$ cat src/rtl/czpmem_loader_if.sv
`default_nettype none
// ============================================================================
// Module      : czpmem_loader_if
// Description : Byte-stream and program-memory write-port bundle for the
//               czpmem loader. The master modport is the loader itself: it
//               consumes the host byte stream and drives the memory write port.
//               The slave modport is the environment: host link plus memory.
// Revision    : 1.0 - initial release
// ============================================================================
interface czpmem_loader_if #(
  parameter int PC_WIDTH = 10
);
  logic [7:0]          BYTE_IN;
  logic                BYTE_VLD;
  logic                BYTE_RDY;
  logic                PM_WE;
  logic [PC_WIDTH-1:0] PM_WADDR;
  logic [31:0]         PM_WDATA;

  modport master (
    input  BYTE_IN, BYTE_VLD,
    output BYTE_RDY, PM_WE, PM_WADDR, PM_WDATA
  );

  modport slave (
    output BYTE_IN, BYTE_VLD,
    input  BYTE_RDY, PM_WE, PM_WADDR, PM_WDATA
  );
endinterface
`default_nettype wire

$ cat src/rtl/czpmem_loader.sv
`default_nettype none
// ============================================================================
// Module      : czpmem_loader
// Description : Program loader. Takes a 4-byte little-endian word count N
//               followed by N little-endian 32-bit words from the host byte
//               stream and writes them to program memory from address 0,
//               holding the core in reset until the image is complete.
// Revision    : 1.0 - initial release
// ============================================================================
module czpmem_loader #(
  parameter int PC_WIDTH = 10
) (
  input  wire logic          CLK,
  input  wire logic          RST_N,
  input  wire logic          START,
  czpmem_loader_if.master    bus,
  output logic               CPU_HOLD,
  output logic               BUSY,
  output logic               DONE,
  output logic               ERR,
  output logic [PC_WIDTH:0]  WORD_CNT
);

  typedef enum logic [2:0] {
    S_IDLE = 3'd0,
    S_LEN  = 3'd1,
    S_DATA = 3'd2,
    S_DONE = 3'd3,
    S_ERR  = 3'd4
  } state_t;

  // Largest image that fits; a header above this cannot be loaded.
  localparam logic [31:0] MAX_WORDS = 32'd1 << PC_WIDTH;

  state_t              state_q;
  logic [1:0]          idx_q;      // byte position within the current word
  logic [23:0]         asm_q;      // first three bytes of the word being built
  logic [PC_WIDTH:0]   len_q;      // validated word count N
  logic [PC_WIDTH:0]   cnt_q;
  logic                rdy_q;
  logic                we_q;
  logic [PC_WIDTH-1:0] waddr_q;
  logic [31:0]         wdata_q;
  logic                hold_q;
  logic                busy_q;
  logic                done_q;
  logic                err_q;

  logic                xfer;
  logic [31:0]         full_word;
  logic [PC_WIDTH:0]   cnt_inc_d;

  assign xfer      = bus.BYTE_VLD & rdy_q;
  // The 4th byte completes a word straight from the input, so no extra cycle.
  assign full_word = {bus.BYTE_IN, asm_q};
  assign cnt_inc_d = cnt_q + 1'b1;

  assign bus.BYTE_RDY = rdy_q;
  assign bus.PM_WE    = we_q;
  assign bus.PM_WADDR = waddr_q;
  assign bus.PM_WDATA = wdata_q;
  assign CPU_HOLD     = hold_q;
  assign BUSY         = busy_q;
  assign DONE         = done_q;
  assign ERR          = err_q;
  assign WORD_CNT     = cnt_q;

  // Loader FSM: header capture, word assembly, write pulses and status flags.
  always_ff @(posedge CLK or negedge RST_N) begin
    if (!RST_N) begin
      state_q <= S_IDLE;
      idx_q   <= '0;
      asm_q   <= '0;
      len_q   <= '0;
      cnt_q   <= '0;
      rdy_q   <= 1'b0;
      we_q    <= 1'b0;
      waddr_q <= '0;
      wdata_q <= '0;
      hold_q  <= 1'b1;
      busy_q  <= 1'b0;
      done_q  <= 1'b0;
      err_q   <= 1'b0;
    end else begin
      we_q <= 1'b0;
      case (state_q)
        S_IDLE, S_DONE, S_ERR: begin
          if (START) begin
            state_q <= S_LEN;
            idx_q   <= '0;
            asm_q   <= '0;
            len_q   <= '0;
            cnt_q   <= '0;
            waddr_q <= '0;
            rdy_q   <= 1'b1;
            hold_q  <= 1'b1;
            busy_q  <= 1'b1;
            done_q  <= 1'b0;
            err_q   <= 1'b0;
          end
        end

        S_LEN: begin
          if (xfer) begin
            if (idx_q == 2'd3) begin
              idx_q <= '0;
              if (full_word == 32'd0) begin
                state_q <= S_DONE;
                rdy_q   <= 1'b0;
                busy_q  <= 1'b0;
                done_q  <= 1'b1;
                hold_q  <= 1'b0;
              end else if (full_word > MAX_WORDS) begin
                state_q <= S_ERR;
                rdy_q   <= 1'b0;
                busy_q  <= 1'b0;
                err_q   <= 1'b1;
              end else begin
                state_q <= S_DATA;
                len_q   <= full_word[PC_WIDTH:0];
              end
            end else begin
              case (idx_q)
                2'd0:    asm_q[7:0]   <= bus.BYTE_IN;
                2'd1:    asm_q[15:8]  <= bus.BYTE_IN;
                default: asm_q[23:16] <= bus.BYTE_IN;
              endcase
              idx_q <= idx_q + 2'd1;
            end
          end
        end

        S_DATA: begin
          // Ready was dropped with the final word's write pulse; finish now.
          if (!rdy_q) begin
            state_q <= S_DONE;
            busy_q  <= 1'b0;
            done_q  <= 1'b1;
            hold_q  <= 1'b0;
          end else if (xfer) begin
            if (idx_q == 2'd3) begin
              idx_q   <= '0;
              wdata_q <= full_word;
              waddr_q <= cnt_q[PC_WIDTH-1:0];
              we_q    <= 1'b1;
              cnt_q   <= cnt_inc_d;
              if (cnt_inc_d == len_q) begin
                rdy_q <= 1'b0;
              end
            end else begin
              case (idx_q)
                2'd0:    asm_q[7:0]   <= bus.BYTE_IN;
                2'd1:    asm_q[15:8]  <= bus.BYTE_IN;
                default: asm_q[23:16] <= bus.BYTE_IN;
              endcase
              idx_q <= idx_q + 2'd1;
            end
          end
        end

        default: begin
          state_q <= S_IDLE;
          rdy_q   <= 1'b0;
          hold_q  <= 1'b1;
          busy_q  <= 1'b0;
          done_q  <= 1'b0;
          err_q   <= 1'b0;
        end
      endcase
    end
  end

endmodule
`default_nettype wire

$ cat src/flat_wrapper.sv
// flat-port wrapper written by rule: the top's interface ports become plain ports
module czpmem_loader_flat 
#(
  parameter int PC_WIDTH = 10
)
  (CLK, RST_N, START, CPU_HOLD, BUSY, DONE, ERR, WORD_CNT, bus_BYTE_IN, bus_BYTE_VLD, bus_BYTE_RDY, bus_PM_WE, bus_PM_WADDR, bus_PM_WDATA);
  czpmem_loader_if #(.PC_WIDTH(PC_WIDTH)) bus_i ();
  input  wire logic CLK;
  input  wire logic RST_N;
  input  wire logic START;
  output logic CPU_HOLD;
  output logic BUSY;
  output logic DONE;
  output logic ERR;
  output logic [PC_WIDTH:0] WORD_CNT;
  input wire logic [$bits(bus_i.BYTE_IN)-1:0] bus_BYTE_IN;
  input wire logic [$bits(bus_i.BYTE_VLD)-1:0] bus_BYTE_VLD;
  output wire logic [$bits(bus_i.BYTE_RDY)-1:0] bus_BYTE_RDY;
  output wire logic [$bits(bus_i.PM_WE)-1:0] bus_PM_WE;
  output wire logic [$bits(bus_i.PM_WADDR)-1:0] bus_PM_WADDR;
  output wire logic [$bits(bus_i.PM_WDATA)-1:0] bus_PM_WDATA;
  assign bus_i.BYTE_IN = bus_BYTE_IN;
  assign bus_i.BYTE_VLD = bus_BYTE_VLD;
  assign bus_BYTE_RDY = bus_i.BYTE_RDY;
  assign bus_PM_WE = bus_i.PM_WE;
  assign bus_PM_WADDR = bus_i.PM_WADDR;
  assign bus_PM_WDATA = bus_i.PM_WDATA;
  czpmem_loader #(.PC_WIDTH(PC_WIDTH)) u_core (.CLK(CLK), .RST_N(RST_N), .START(START), .bus(bus_i), .CPU_HOLD(CPU_HOLD), .BUSY(BUSY), .DONE(DONE), .ERR(ERR), .WORD_CNT(WORD_CNT));
endmodule
$ cat config.mk
export PLATFORM = asap7
export DESIGN_NAME = czpmem_loader_flat
export DESIGN_NICKNAME = d
export VERILOG_FILES = /design/src/rtl/czpmem_loader_if.sv /design/src/rtl/czpmem_loader.sv /design/src/flat_wrapper.sv
export SDC_FILE = /design/constraint.sdc
export NUM_CORES = 1
export LEC_CHECK = 0
export ABC_CLOCK_PERIOD_IN_PS = 490
export BUFFER_PORTS_ARGS = -buffer_cell BUFx2_ASAP7_75t_R
export CORE_MARGIN = 1
export CORE_UTILIZATION = 45
export CORNER = WC
export CTS_CLUSTER_DIAMETER = 25
export DETAILED_ROUTE_END_ITERATION = 8
export PLACE_DENSITY = 0.79
export SLEW_MARGIN = 10
export SYNTH_ARGS = -nofsm -noshare
export SYNTH_HDL_FRONTEND = slang
export SYNTH_SLANG_ARGS = --single-unit
$ cat constraint.sdc
# times in ps, capacitances in fF
create_clock -name CLK -period 490 [get_ports CLK]
set_clock_uncertainty 10 [all_clocks]
set_input_delay 0 -clock CLK [delete_from_list [all_inputs] [get_ports CLK]]
set_output_delay 0 -clock CLK [all_outputs]
set_load 0.5 [all_outputs]
==> results of run 1 <==
## per-stage QoR
| stage | area, um2 | TNS, ps | hold WS [ps] | total power [uW] | utilization (%) |
|---|---|---|---|---|---|
| after floorplan | 79.39 | -11.80 | -52.84 | 503.6 | - |
| after global placement | 86.90 | 0 | 36.72 | 553.0 | 53.28 |
| after detailed placement | 86.90 | -8.293 | 36.95 | 558.8 | 53.28 |
| after CTS | 91.72 | 0 | 0.01146 | 668.5 | 56.24 |
| after global routing | 92.32 | -11.18 | 1.543 | 703.9 | 56.61 |
| final | 92.32 | -2.116 | 7.709 | 675.7 | 56.61 |
## state kept, by name, summed over array words and instances, names as in the netlist
name                 count
u_core.BUSY              1
u_core.CPU_HOLD          1
u_core.DONE              1
u_core.ERR               1
u_core.WORD_CNT         11
u_core.asm_q            24
u_core.bus.BYTE_RDY      1
u_core.bus.PM_WADDR     10
u_core.bus.PM_WDATA     32
u_core.bus.PM_WE         1
u_core.idx_q             2
u_core.len_q            11
u_core.state_q           3
## power groups by stage
stage | Sequential [uW] | Clock [uW] | Combinational, uW
floorplan | 232 | 0 | 271
CTS | 232 | 106 | 331
global route | 234 | 112 | 358
detailed placement | 237 | 0 | 321
finish | 232 | 104 | 340
global placement | 237 | 0 | 316
## critical path, stage by stage (launching register included)
cell and delay [ps]:
DFFASRHQNx1 99, BUFx6f 36, OR5x2 91, OR2x4 57, XNOR2x1 31, AO221x1 51
OR5x1 74, AO22x2 42
## timing repair
action | in CTS | in global routing
cloned | 0 | 0
hold endpoints to repair | 89 | 2
pin swaps | 3 | 0
hold buffers | 31 | 1
setup buffers | 7 | 5
endpoints found under the setup margin | 5 | 26
## cells in the mapped netlist (all sizes together) (2+ instances only)
cell type / instances
AO22: 24
AO32: 6
AO21: 52
AND2: 21
AOI211: 2
OR5: 3
DFFASRHQN: 99
NOR2: 32
OA21: 33
AND3: 14
AO221: 2
NOR3: 2
XOR2: 4
AOI21: 8
AOI22: 2
OR3: 23
XNOR2: 7
OR4: 12
NAND2: 23
AND4: 9
INV: 93
OAI21: 8
OR2: 6
BUF: 36
## layout make-up
| cell class | count | share of cell area, % |
|---|---|---|
| tie cells | 99 | 4.690 |
| clock buffers | 10 | 1.184 |
| flip-flops and latches | 99 | 40.65 |
| clock inverters | 6 | 0.8686 |
| inverters | 93 | 4.438 |
| well taps | 94 | 2.969 |
| repair buffers | 153 | 12.60 |
| multi-input cells | 296 | 32.60 |
## cells by family (layout without fill, tap and decap cells)
| group | count (synthesis) | after routing | share of synthesized area (%) |
|---|---|---|---|
| DFF | 99 | 99 | 49.97 |
| and+or+nand+nor | 146 | 146 | 17.86 |
| xor gates and xnor gates | 11 | 11 | 2.368 |
| AOI/OAI and AO/OA | 138 | 138 | 19.59 |
| buffers and inverters | 129 | 262 | 9.979 |
| adders and majority gates | 1 | 1 | 0.1747 |
| other | 1 | 99 | 0.05824 |
## metal layers
layer / global-route usage, % / up-vias
M7: 0 / -
M6: 0 / 0
M5: 2.849 / 0
M4: 2.036 / 54
M3: 18.58 / 386
M2: 19.74 / 2976
M1: - / 2077
## worst min path at each step
stage,startpoint,end,cells after the start
after floorplan,RST_N,u_core.CPU_HOLD$_DFFE_PN1P_,0
after global placement,RST_N,u_core.bus.PM_WADDR[8]$_DFFE_PN0P_,1
after detailed placement,RST_N,u_core.WORD_CNT[9]$_DFFE_PN0P_,1
after CTS,RST_N,u_core.WORD_CNT[9]$_DFFE_PN0P_,5
after global routing,bus_BYTE_VLD,u_core.idx_q[1]$_DFFE_PN0P_,4
final,bus_BYTE_VLD,u_core.idx_q[1]$_DFFE_PN0P_,4
==> impl_metrics.json, run 1 <==
{
  "r2r-end": "u_core.bus.BYTE_RDY$_DFFE_PN0P_",
  "port_buffers": 70,
  "drt_first_pass_iters": 4,
  "wl_mm": 1.571,
  "num_rows": 47,
  "die_area_um2": 222.5,
  "clock_path_buffers": 2,
  "viasPerCell": 6.462,
  "setup_viol": 1,
  "drt_iter0_markers": 236,
  "synthCells": 525,
  "ios": 71,
  "die_h_um": 14.92,
  "route.detailed.drc": 0,
  "ant_nets": 0,
  "required_ps": 580,
  "rsz0062_at_grt": "yes",
  "drv_cap": 0,
  "hold_viol_final": 0,
  "status": "finished, violations left",
  "cts_sinks": 99,
  "synthFlopType": "DFFASRHQNx1",
  "critPathKind": "flip-flop to flip-flop",
  "synth_area_um2": 75.10,
  "seqPwrFrac_pct": 34.3,
  "multiInputGateArea_um2": 30.09,
  "pwr-share-comb_pct": 50.3,
  "rr_worst_depth": 7,
  "dieWidth_um": 14.92,
  "fillers": 802,
  "diodes": 0,
  "synth_top_cell_by_area": "DFFASRHQNx1",
  "yosys_warnings": 1,
  "final_nets": 763,
  "wl_m4_um": 149,
  "wl_m2_um": 545,
  "total_leakage_power_uw": 0.9237,
  "p_int_uw": 403.4,
  "routabilityCongestion": 0.5917,
  "power.share.switching_pct": 40.16,
  "synth_top_area_share_pct": 49.97,
  "maxSlewHeadroom_pct": 61.93,
  "crit_arrival_ps": 582,
  "placedCellCount": 790,
  "clock_latency_ps": 99,
  "grt_pass1_vias": 5126,
  "worstHoldPathType": "input pin to flip-flop",
  "r2r_slack_ps": -2,
  "wl_per_cell_um": 1.848,
  "crit_start": "u_core.WORD_CNT[0]$_DFFE_PN0P_",
  "grt_first_pass_wirelength_mm": 2.548,
  "grt_start_max_net_pins": 53,
  "final_common_cell": "BUFx2",
  "synthTopCellsByArea": "DFFASRHQNx1 (50%), AO21x1 (6.1%), INVx1 (5.4%)",
  "crit_end": "u_core.bus.BYTE_RDY$_DFFE_PN0P_",
  "dp_slack_ps": -8.293,
  "p_clk_share_pct": 15.5,
  "stdcell_count": 850,
  "peakVddDrop_mv": 2.188,
  "start_util_pct": 46.05,
  "clockRootBuffer": "BUFx4",
  "num_vias": 5493,
  "fmaxAchievable_mhz": 2032,
  "p_per_area_mw_per_mm2": 7320,
  "m3RoutedLength_um": 826,
  "slew_viol_final": 0,
  "syn_to_final_growth_pct": 22.93,
  "end_kind": "flip-flop",
  "violations": "setup timing",
  "ys_ff_latch": 99,
  "h-tree-depth": 3,
  "syn_area_per_cell_um2": 0.1431,
  "maxUsedRoutingLayer": "M5",
  "tightest_slew_ps": 121.8,
  "ys_seq_area_share_pct": 49.97,
  "hpwl_mm": 1.130,
  "drive_gt1_share_pct": 32.67,
  "gr-usage-all-layers_pct": 8.859,
  "seqCellArea_um2": 37.53,
  "overflow": 0,
  "r2r_start": "u_core.WORD_CNT[0]$_DFFE_PN0P_",
  "core_area_um2": 163.1,
  "clk_pin_slew_ps": 47,
  "layout_common_cells": "BUFx2 (145), DFFASRHQNx1 (99), TIEHIx1 (99)",
  "tritoncts": "done",
  "p_sw_uw": 271.4,
  "period_share_pct": 100.4,
  "finalCriticalPeriod_ps": 492.1,
  "finalWorstSetupSlack_ps": -2.116,
  "cp_max_fo": 5,
  "synth_cell_types": 40,
  "worstSetupStartpointType": "flip-flop",
  "synthArstFlopShare_pct": 100.0,
  "cts_made_buffers": 9
}
Note: power is estimated with default switching activity, not from simulation.
==> run 2: changes to the inputs <==
--- a/config.mk
+++ b/config.mk
@@ -5,15 +5,15 @@
 export SDC_FILE = /design/constraint.sdc
 export NUM_CORES = 1
 export LEC_CHECK = 0
-export ABC_CLOCK_PERIOD_IN_PS = 490
+export ABC_CLOCK_PERIOD_IN_PS = 600
 export BUFFER_PORTS_ARGS = -buffer_cell BUFx2_ASAP7_75t_R
 export CORE_MARGIN = 1
-export CORE_UTILIZATION = 45
+export CORE_UTILIZATION = 23
 export CORNER = WC
 export CTS_CLUSTER_DIAMETER = 25
 export DETAILED_ROUTE_END_ITERATION = 8
-export PLACE_DENSITY = 0.79
-export SLEW_MARGIN = 10
+export PLACE_DENSITY = 0.52
+export SLEW_MARGIN = 20
 export SYNTH_ARGS = -nofsm -noshare
 export SYNTH_HDL_FRONTEND = slang
 export SYNTH_SLANG_ARGS = --single-unit
==> constraint.sdc (replaced) <==
# times in ps, capacitances in fF
create_clock -name CLK -period 600 [get_ports CLK]
set_clock_uncertainty 10 [all_clocks]
set_input_delay 0 -clock CLK [delete_from_list [all_inputs] [get_ports CLK]]
set_output_delay 0 -clock CLK [all_outputs]
set_load 0.5 [all_outputs]
==> run 2 against run 1 <==
  * The flow now finishes without violations
  * Die area rose by 81%
  * Global-route usage fell by 3.7 points
  * Worst hold slack got worse by 3.0 ps
  * Sequential share of layout area rose by 1.1 points
  * First-iteration DRC count fell by 46%
  * Power fell by 22%
  * Maximum frequency fell by 13%
  * Count of clock-buffer cells in the layout rose by 4
  * Core utilization fell by 29 points
  * Setup slack improved by 36 ps
  * Flip-flop and latch count did not move
  * Wire length rose by 8.0%
  * Critical path type unchanged
  * Critical endpoint is now u_core.bus.PM_WDATA[30]$_DFFE_PN0P_
==> impl_metrics.json, run 2 (synthesized netlist as in run 1, its figures left out) <==
{
  "status": "completed",
  "ios": 71,
  "h-tree-depth": 3,
  "required_ps": 658,
  "syn_to_final_growth_pct": 19.57,
  "dieWidth_um": 20.07,
  "worstSetupStartpointType": "flip-flop",
  "maxSlewHeadroom_pct": 40.89,
  "grtUsagem3_pct": 10.63,
  "rsz0062_at_grt": "no",
  "clock_latency_ps": 97,
  "wl_m2_um": 710,
  "grt_first_pass_wirelength_mm": 2.652,
  "period_share_pct": 94.34,
  "port_buffers": 70,
  "fmaxAchievable_mhz": 1767,
  "route.detailed.drc": 0,
  "clock_path_buffers": 2,
  "clockRootBuffer": "BUFx4",
  "crit_arrival_ps": 624,
  "drv_cap": 0,
  "cp_slowest_cell": "DFFASRHQNx1",
  "grt_pass1_vias": 4949,
  "slew_viol_final": 0,
  "place_area_um2": 85.92,
  "timing.setup.tns_ps": 0,
  "viasPerCell": 6.270,
  "ant_nets": 0,
  "layout_common_cells": "BUFx2 (110), DFFASRHQNx1 (99), TIEHIx1 (99)",
  "grt_busiest_layer": "M2",
  "largest_reg_flops": 32,
  "drt_first_pass_iters": 3,
  "stdcell_count": 846,
  "gr-usage-m2_pct": 11.81,
  "cts_made_buffers": 9,
  "fin_area_um2": 89.80,
  "routabilityCongestion": 0.5230,
  "finalWorstSetupSlack_ps": 33.98,
  "final_common_cell": "BUFx2",
  "setup_viol": 0,
  "total_leakage_power_uw": 0.8592,
  "peakVddDrop_mv": 1.545,
  "die_area_um2": 402.8,
  "diodes": 0,
  "die_h_um": 20.07,
  "placedCellCount": 801,
  "num_vias": 5304,
  "cp_max_fo": 26,
  "fillers": 1507,
  "wl_m4_um": 96,
  "max_stage_delay_ps": 131,
  "critPathKind": "flip-flop to flip-flop",
  "core_area_um2": 321.4,
  "final_nets": 722,
  "overflow": 0,
  "end_kind": "flip-flop",
  "drt_iter0_markers": 128,
  "wl_per_cell_um": 2.005,
  "num_rows": 66,
  "hold_viol_final": 0,
  "tritoncts": "done",
  "clk_pin_slew_ps": 42,
  "wl_mm": 1.696,
  "dp_slack_ps": 58.40,
  "cts_sinks": 99,
  "m3RoutedLength_um": 852,
  "grt_start_max_net_pins": 61,
  "use_m4_pct": 1.549,
  "finalCriticalPeriod_ps": 566.0,
  "worstHoldPathType": "input pin to flip-flop",
  "drive_gt1_share_pct": 28.71,
  "hpwl_mm": 1.224,
  "p_per_area_mw_per_mm2": 5898,
  "gr-usage-all-layers_pct": 5.145,
  "path_cells": "INVx1 -> OR3x1 -> OR2x2 -> INVx3 -> BUFx3 -> AND2x2 -> BUFx2 -> AO21x1",
  "start_util_pct": 23.37,
  "tightest_slew_ps": 189.1
}
[run 2: worst paths after layout]
kind | start | endpoint | slack (ps) | depth (start not counted)
min in group asynchronous | RST_N | u_core.len_q[6]$_DFFE_PN0P_ | 16 | 5
hold reg to reg | u_core.bus.PM_WADDR[0]$_DFFE_PN0P_ | u_core.bus.PM_WADDR[0]$_DFFE_PN0P_ | 74 | 1
max in group asynchronous | RST_N | u_core.CPU_HOLD$_DFFE_PN1P_ | 485 | 6
hold / removal | START | u_core.BUSY$_DFFE_PN0P_ | 5 | 4
setup / recovery | u_core.state_q[0]$_DFFE_PN0P_ | u_core.bus.PM_WDATA[30]$_DFFE_PN0P_ | 34 | 8
setup reg to reg | u_core.state_q[0]$_DFFE_PN0P_ | u_core.bus.PM_WDATA[30]$_DFFE_PN0P_ | 34 | 8
[run 2: layer usage]
metal  up-vias  part of all wire [%]
M7           -                     0
M6           0                     0
M5           0                   2.2
M4          45                   5.7
M3         220                    50
M2        3045                    42
M1        1994                     -
[run 2: final cells by class]
class	count	area (um2)	area share [%]
Clock buffer	14	1.545	1.721
Clock inverter	1	0.07290	0.08118
Inverter	93	4.097	4.562
Multi-Input combinational cell	296	30.03	33.45
Sequential cell	99	37.53	41.79
Tap cell	132	3.849	4.286
Tie cell	99	4.330	4.822
Timing Repair Buffer	112	8.340	9.287
[run 2: report_power, final]
group          total (uW)  switching (uW)  internal [uW]
logic                 249             131            117
clock network        84.3            47.8           36.4
registers             196            30.1            166
[run 2: stage by stage]
stage,hold WS (ps),utilization (%),total power (uW)
detailed placement,31.12,26.73,448.7
global placement,31.41,26.73,447.1
global route,2.564,27.94,555.7
CTS,0.8498,27.87,535.4
finish,4.664,27.94,529.7
floorplan,-52.84,-,411.4
[run 2: repair_timing]
action	CTS	global route
hold buffers	27	3
setup buffers	0	0
endpoints found under the hold margin	75	3
[run 2: critical path, delay by kind of cell (launching register included)]
| kind | cells | cell delay (ps) |
|---|---|---|
| simple gates | 3 | 151 |
| flops | 1 | 131 |
| buf+inv | 4 | 211 |
| compound gates | 1 | 22 |
==> run 3: changes to the inputs <==
--- a/config.mk
+++ b/config.mk
@@ -12,6 +12,7 @@
 export CORNER = WC
 export CTS_CLUSTER_DIAMETER = 25
 export DETAILED_ROUTE_END_ITERATION = 8
+export HOLD_SLACK_MARGIN = 6.0
 export PLACE_DENSITY = 0.52
 export SLEW_MARGIN = 20
 export SYNTH_ARGS = -nofsm -noshare
==> run 3 against run 2 <==
  * Core utilization rose by 0.091 points
  * Non-clock buffer count rose by 4
  * Count of clock-buffer cells in the layout did not move
  * Sequential power barely moved
  * First-iteration DRC count rose by 2.3%
  * Clock power barely moved
  * Critical path type unchanged
  * Critical endpoint is now u_core.bus.PM_WDATA[28]$_DFFE_PN0P_
  * Die area did not move
  * Critical path depth did not move
  * Combinational power barely moved
  * Cell area rose by 0.32%
  * Highest routed layer unchanged
  * Largest cell class unchanged
==> impl_metrics.json, run 3 (synthesized netlist as in run 1, its figures left out) <==
{
  "status": "completed",
  "seqCellArea_um2": 37.53,
  "wl_per_cell_um": 1.988,
  "fmaxAchievable_mhz": 1763,
  "crit_arrival_ps": 626,
  "slew_viol_final": 0,
  "hold_viol_final": 0,
  "diodes": 0,
  "multiInputGateArea_um2": 30.03,
  "die_area_um2": 402.8,
  "place_area_um2": 85.92,
  "path_buf_inv": 4,
  "viasPerCell": 6.260,
  "drt_iter0_markers": 131,
  "critPathKind": "flip-flop to flip-flop",
  "h-tree-depth": 3,
  "cts_sinks": 99,
  "layout_common_cells": "BUFx2 (114), DFFASRHQNx1 (99), TIEHIx1 (99)",
  "pwr-share-comb_pct": 47.1,
  "routabilityCongestion": 0.5230,
  "finalCriticalPeriod_ps": 567.2,
  "seqPwrFrac_pct": 37.0,
  "clockRootBuffer": "BUFx4",
  "syn_to_final_growth_pct": 19.96,
  "power_uw": 530.8,
  "final_nets": 726,
  "p_per_area_mw_per_mm2": 5892,
  "end_kind": "flip-flop",
  "tightest_slew_ps": 187.2,
  "largest_reg_flops": 32,
  "finalWorstSetupSlack_ps": 32.76,
  "cp_max_fo": 26,
  "clock_latency_ps": 98,
  "cp_slowest_cell": "DFFASRHQNx1",
  "max_stage_delay_ps": 131,
  "worstHoldPathType": "input pin to flip-flop",
  "rsz0062_at_grt": "no",
  "p_int_uw": 320.9,
  "overflow": 0,
  "tritoncts": "done",
  "maxSlewHeadroom_pct": 41.51,
  "final_common_cell": "BUFx2",
  "clock_path_buffers": 2,
  "grt_first_pass_wirelength_mm": 2.664,
  "wl_mm": 1.690,
  "total_leakage_power_uw": 0.8683,
  "grt_pass1_vias": 4983,
  "gr-usage-all-layers_pct": 5.160,
  "peakVddDrop_mv": 1.545,
  "grt_start_max_net_pins": 61,
  "required_ps": 659,
  "clk_pin_slew_ps": 44,
  "drive_gt1_share_pct": 29.11,
  "port_buffers": 70,
  "dp_slack_ps": 58.40,
  "worstSetupStartpointType": "flip-flop",
  "die_h_um": 20.07,
  "ant_nets": 0,
  "num_rows": 66,
  "timing.setup.tns_ps": 0,
  "ios": 71,
  "power.share.switching_pct": 39.38,
  "post-cts-setup-buffers": 0,
  "setup_viol": 0,
  "drt_first_pass_iters": 3,
  "start_util_pct": 23.37,
  "dieWidth_um": 20.07,
  "holdWs_ps": 8.784,
  "core_area_um2": 321.4,
  "path_cells": "INVx1 -> OR3x1 -> OR2x2 -> INVx3 -> BUFx3 -> AND2x2 -> BUFx2 -> AO21x1",
  "drv_cap": 0,
  "cp_top_family": "buffers and inverters",
  "p_clk_share_pct": 15.8,
  "hpwl_mm": 1.224,
  "fin_area_um2": 90.09,
  "route.detailed.drc": 0,
  "cts_made_buffers": 9,
  "fillers": 1506,
  "num_vias": 5321,
  "hold_buffers": 34,
  "period_share_pct": 94.54,
  "p_sw_uw": 209.0
}
==> run 3: cell count changes in the layout (fill, tap and decap cells not counted) <==
cell,previous run,this run
BUFx2,110,114
==> run 3: area by class of cell <==
type,count,area share (%)
clock inverters,1,0.08092
inverters,93,4.548
clock buffers,14,1.715
well taps,132,4.273
tie cells,99,4.807
multi-input cells,296,33.34
flip-flops and latches,99,41.66
repair buffers,116,9.581
==> run 3: metal layers <==
metal	track usage [%]	up-vias	routed length [um]
M1	-	2002	-
M2	11.88	3047	704
M3	10.68	227	849
M4	1.501	45	99
M5	0.9733	0	36
M6	0	0	0
M7	0	-	0
==> run 3: path summary, 6_finish.rpt <==
path,from,end,slack [ps],depth (start not counted)
max,u_core.state_q[0]$_DFFE_PN0P_,u_core.bus.PM_WDATA[28]$_DFFE_PN0P_,33,8
min,bus_BYTE_IN[2],u_core.asm_q[2]$_DFFE_PN0P_,9,5
max reg2reg,u_core.state_q[0]$_DFFE_PN0P_,u_core.bus.PM_WDATA[28]$_DFFE_PN0P_,33,8
min reg2reg,u_core.bus.PM_WADDR[0]$_DFFE_PN0P_,u_core.bus.PM_WADDR[0]$_DFFE_PN0P_,74,1
max in group asynchronous,RST_N,u_core.CPU_HOLD$_DFFE_PN1P_,485,6
min in group asynchronous,RST_N,u_core.len_q[6]$_DFFE_PN0P_,17,5
==> run 3: worst register-to-register path: cells and delay by family, from the launching register on <==
family / cells / stage delay [ps]
buffers and inverters: 4 / 213
and+or+nand+nor: 3 / 162
DFF: 1 / 131
AOI/OAI and AO/OA: 1 / 23
==> run 3: through the flow <==
| step | std cells | utilization, % |
|---|---|---|
| after floorplan | 623 | - |
| after global placement | 801 | 26.73 |
| after detailed placement | 801 | 26.73 |
| after CTS | 850 | 28.03 |
| after global routing | 850 | 28.03 |
| final | 850 | 28.03 |
==> run 3: power groups by stage <==
stage | Sequential [uW] | Clock [uW] | Combinational [uW]
floorplan | 190 | 0 | 222
global placement | 200 | 0 | 247
detailed placement | 200 | 0 | 248
CTS | 197 | 87.0 | 253
global route | 199 | 90.7 | 267
finish | 197 | 84.1 | 250
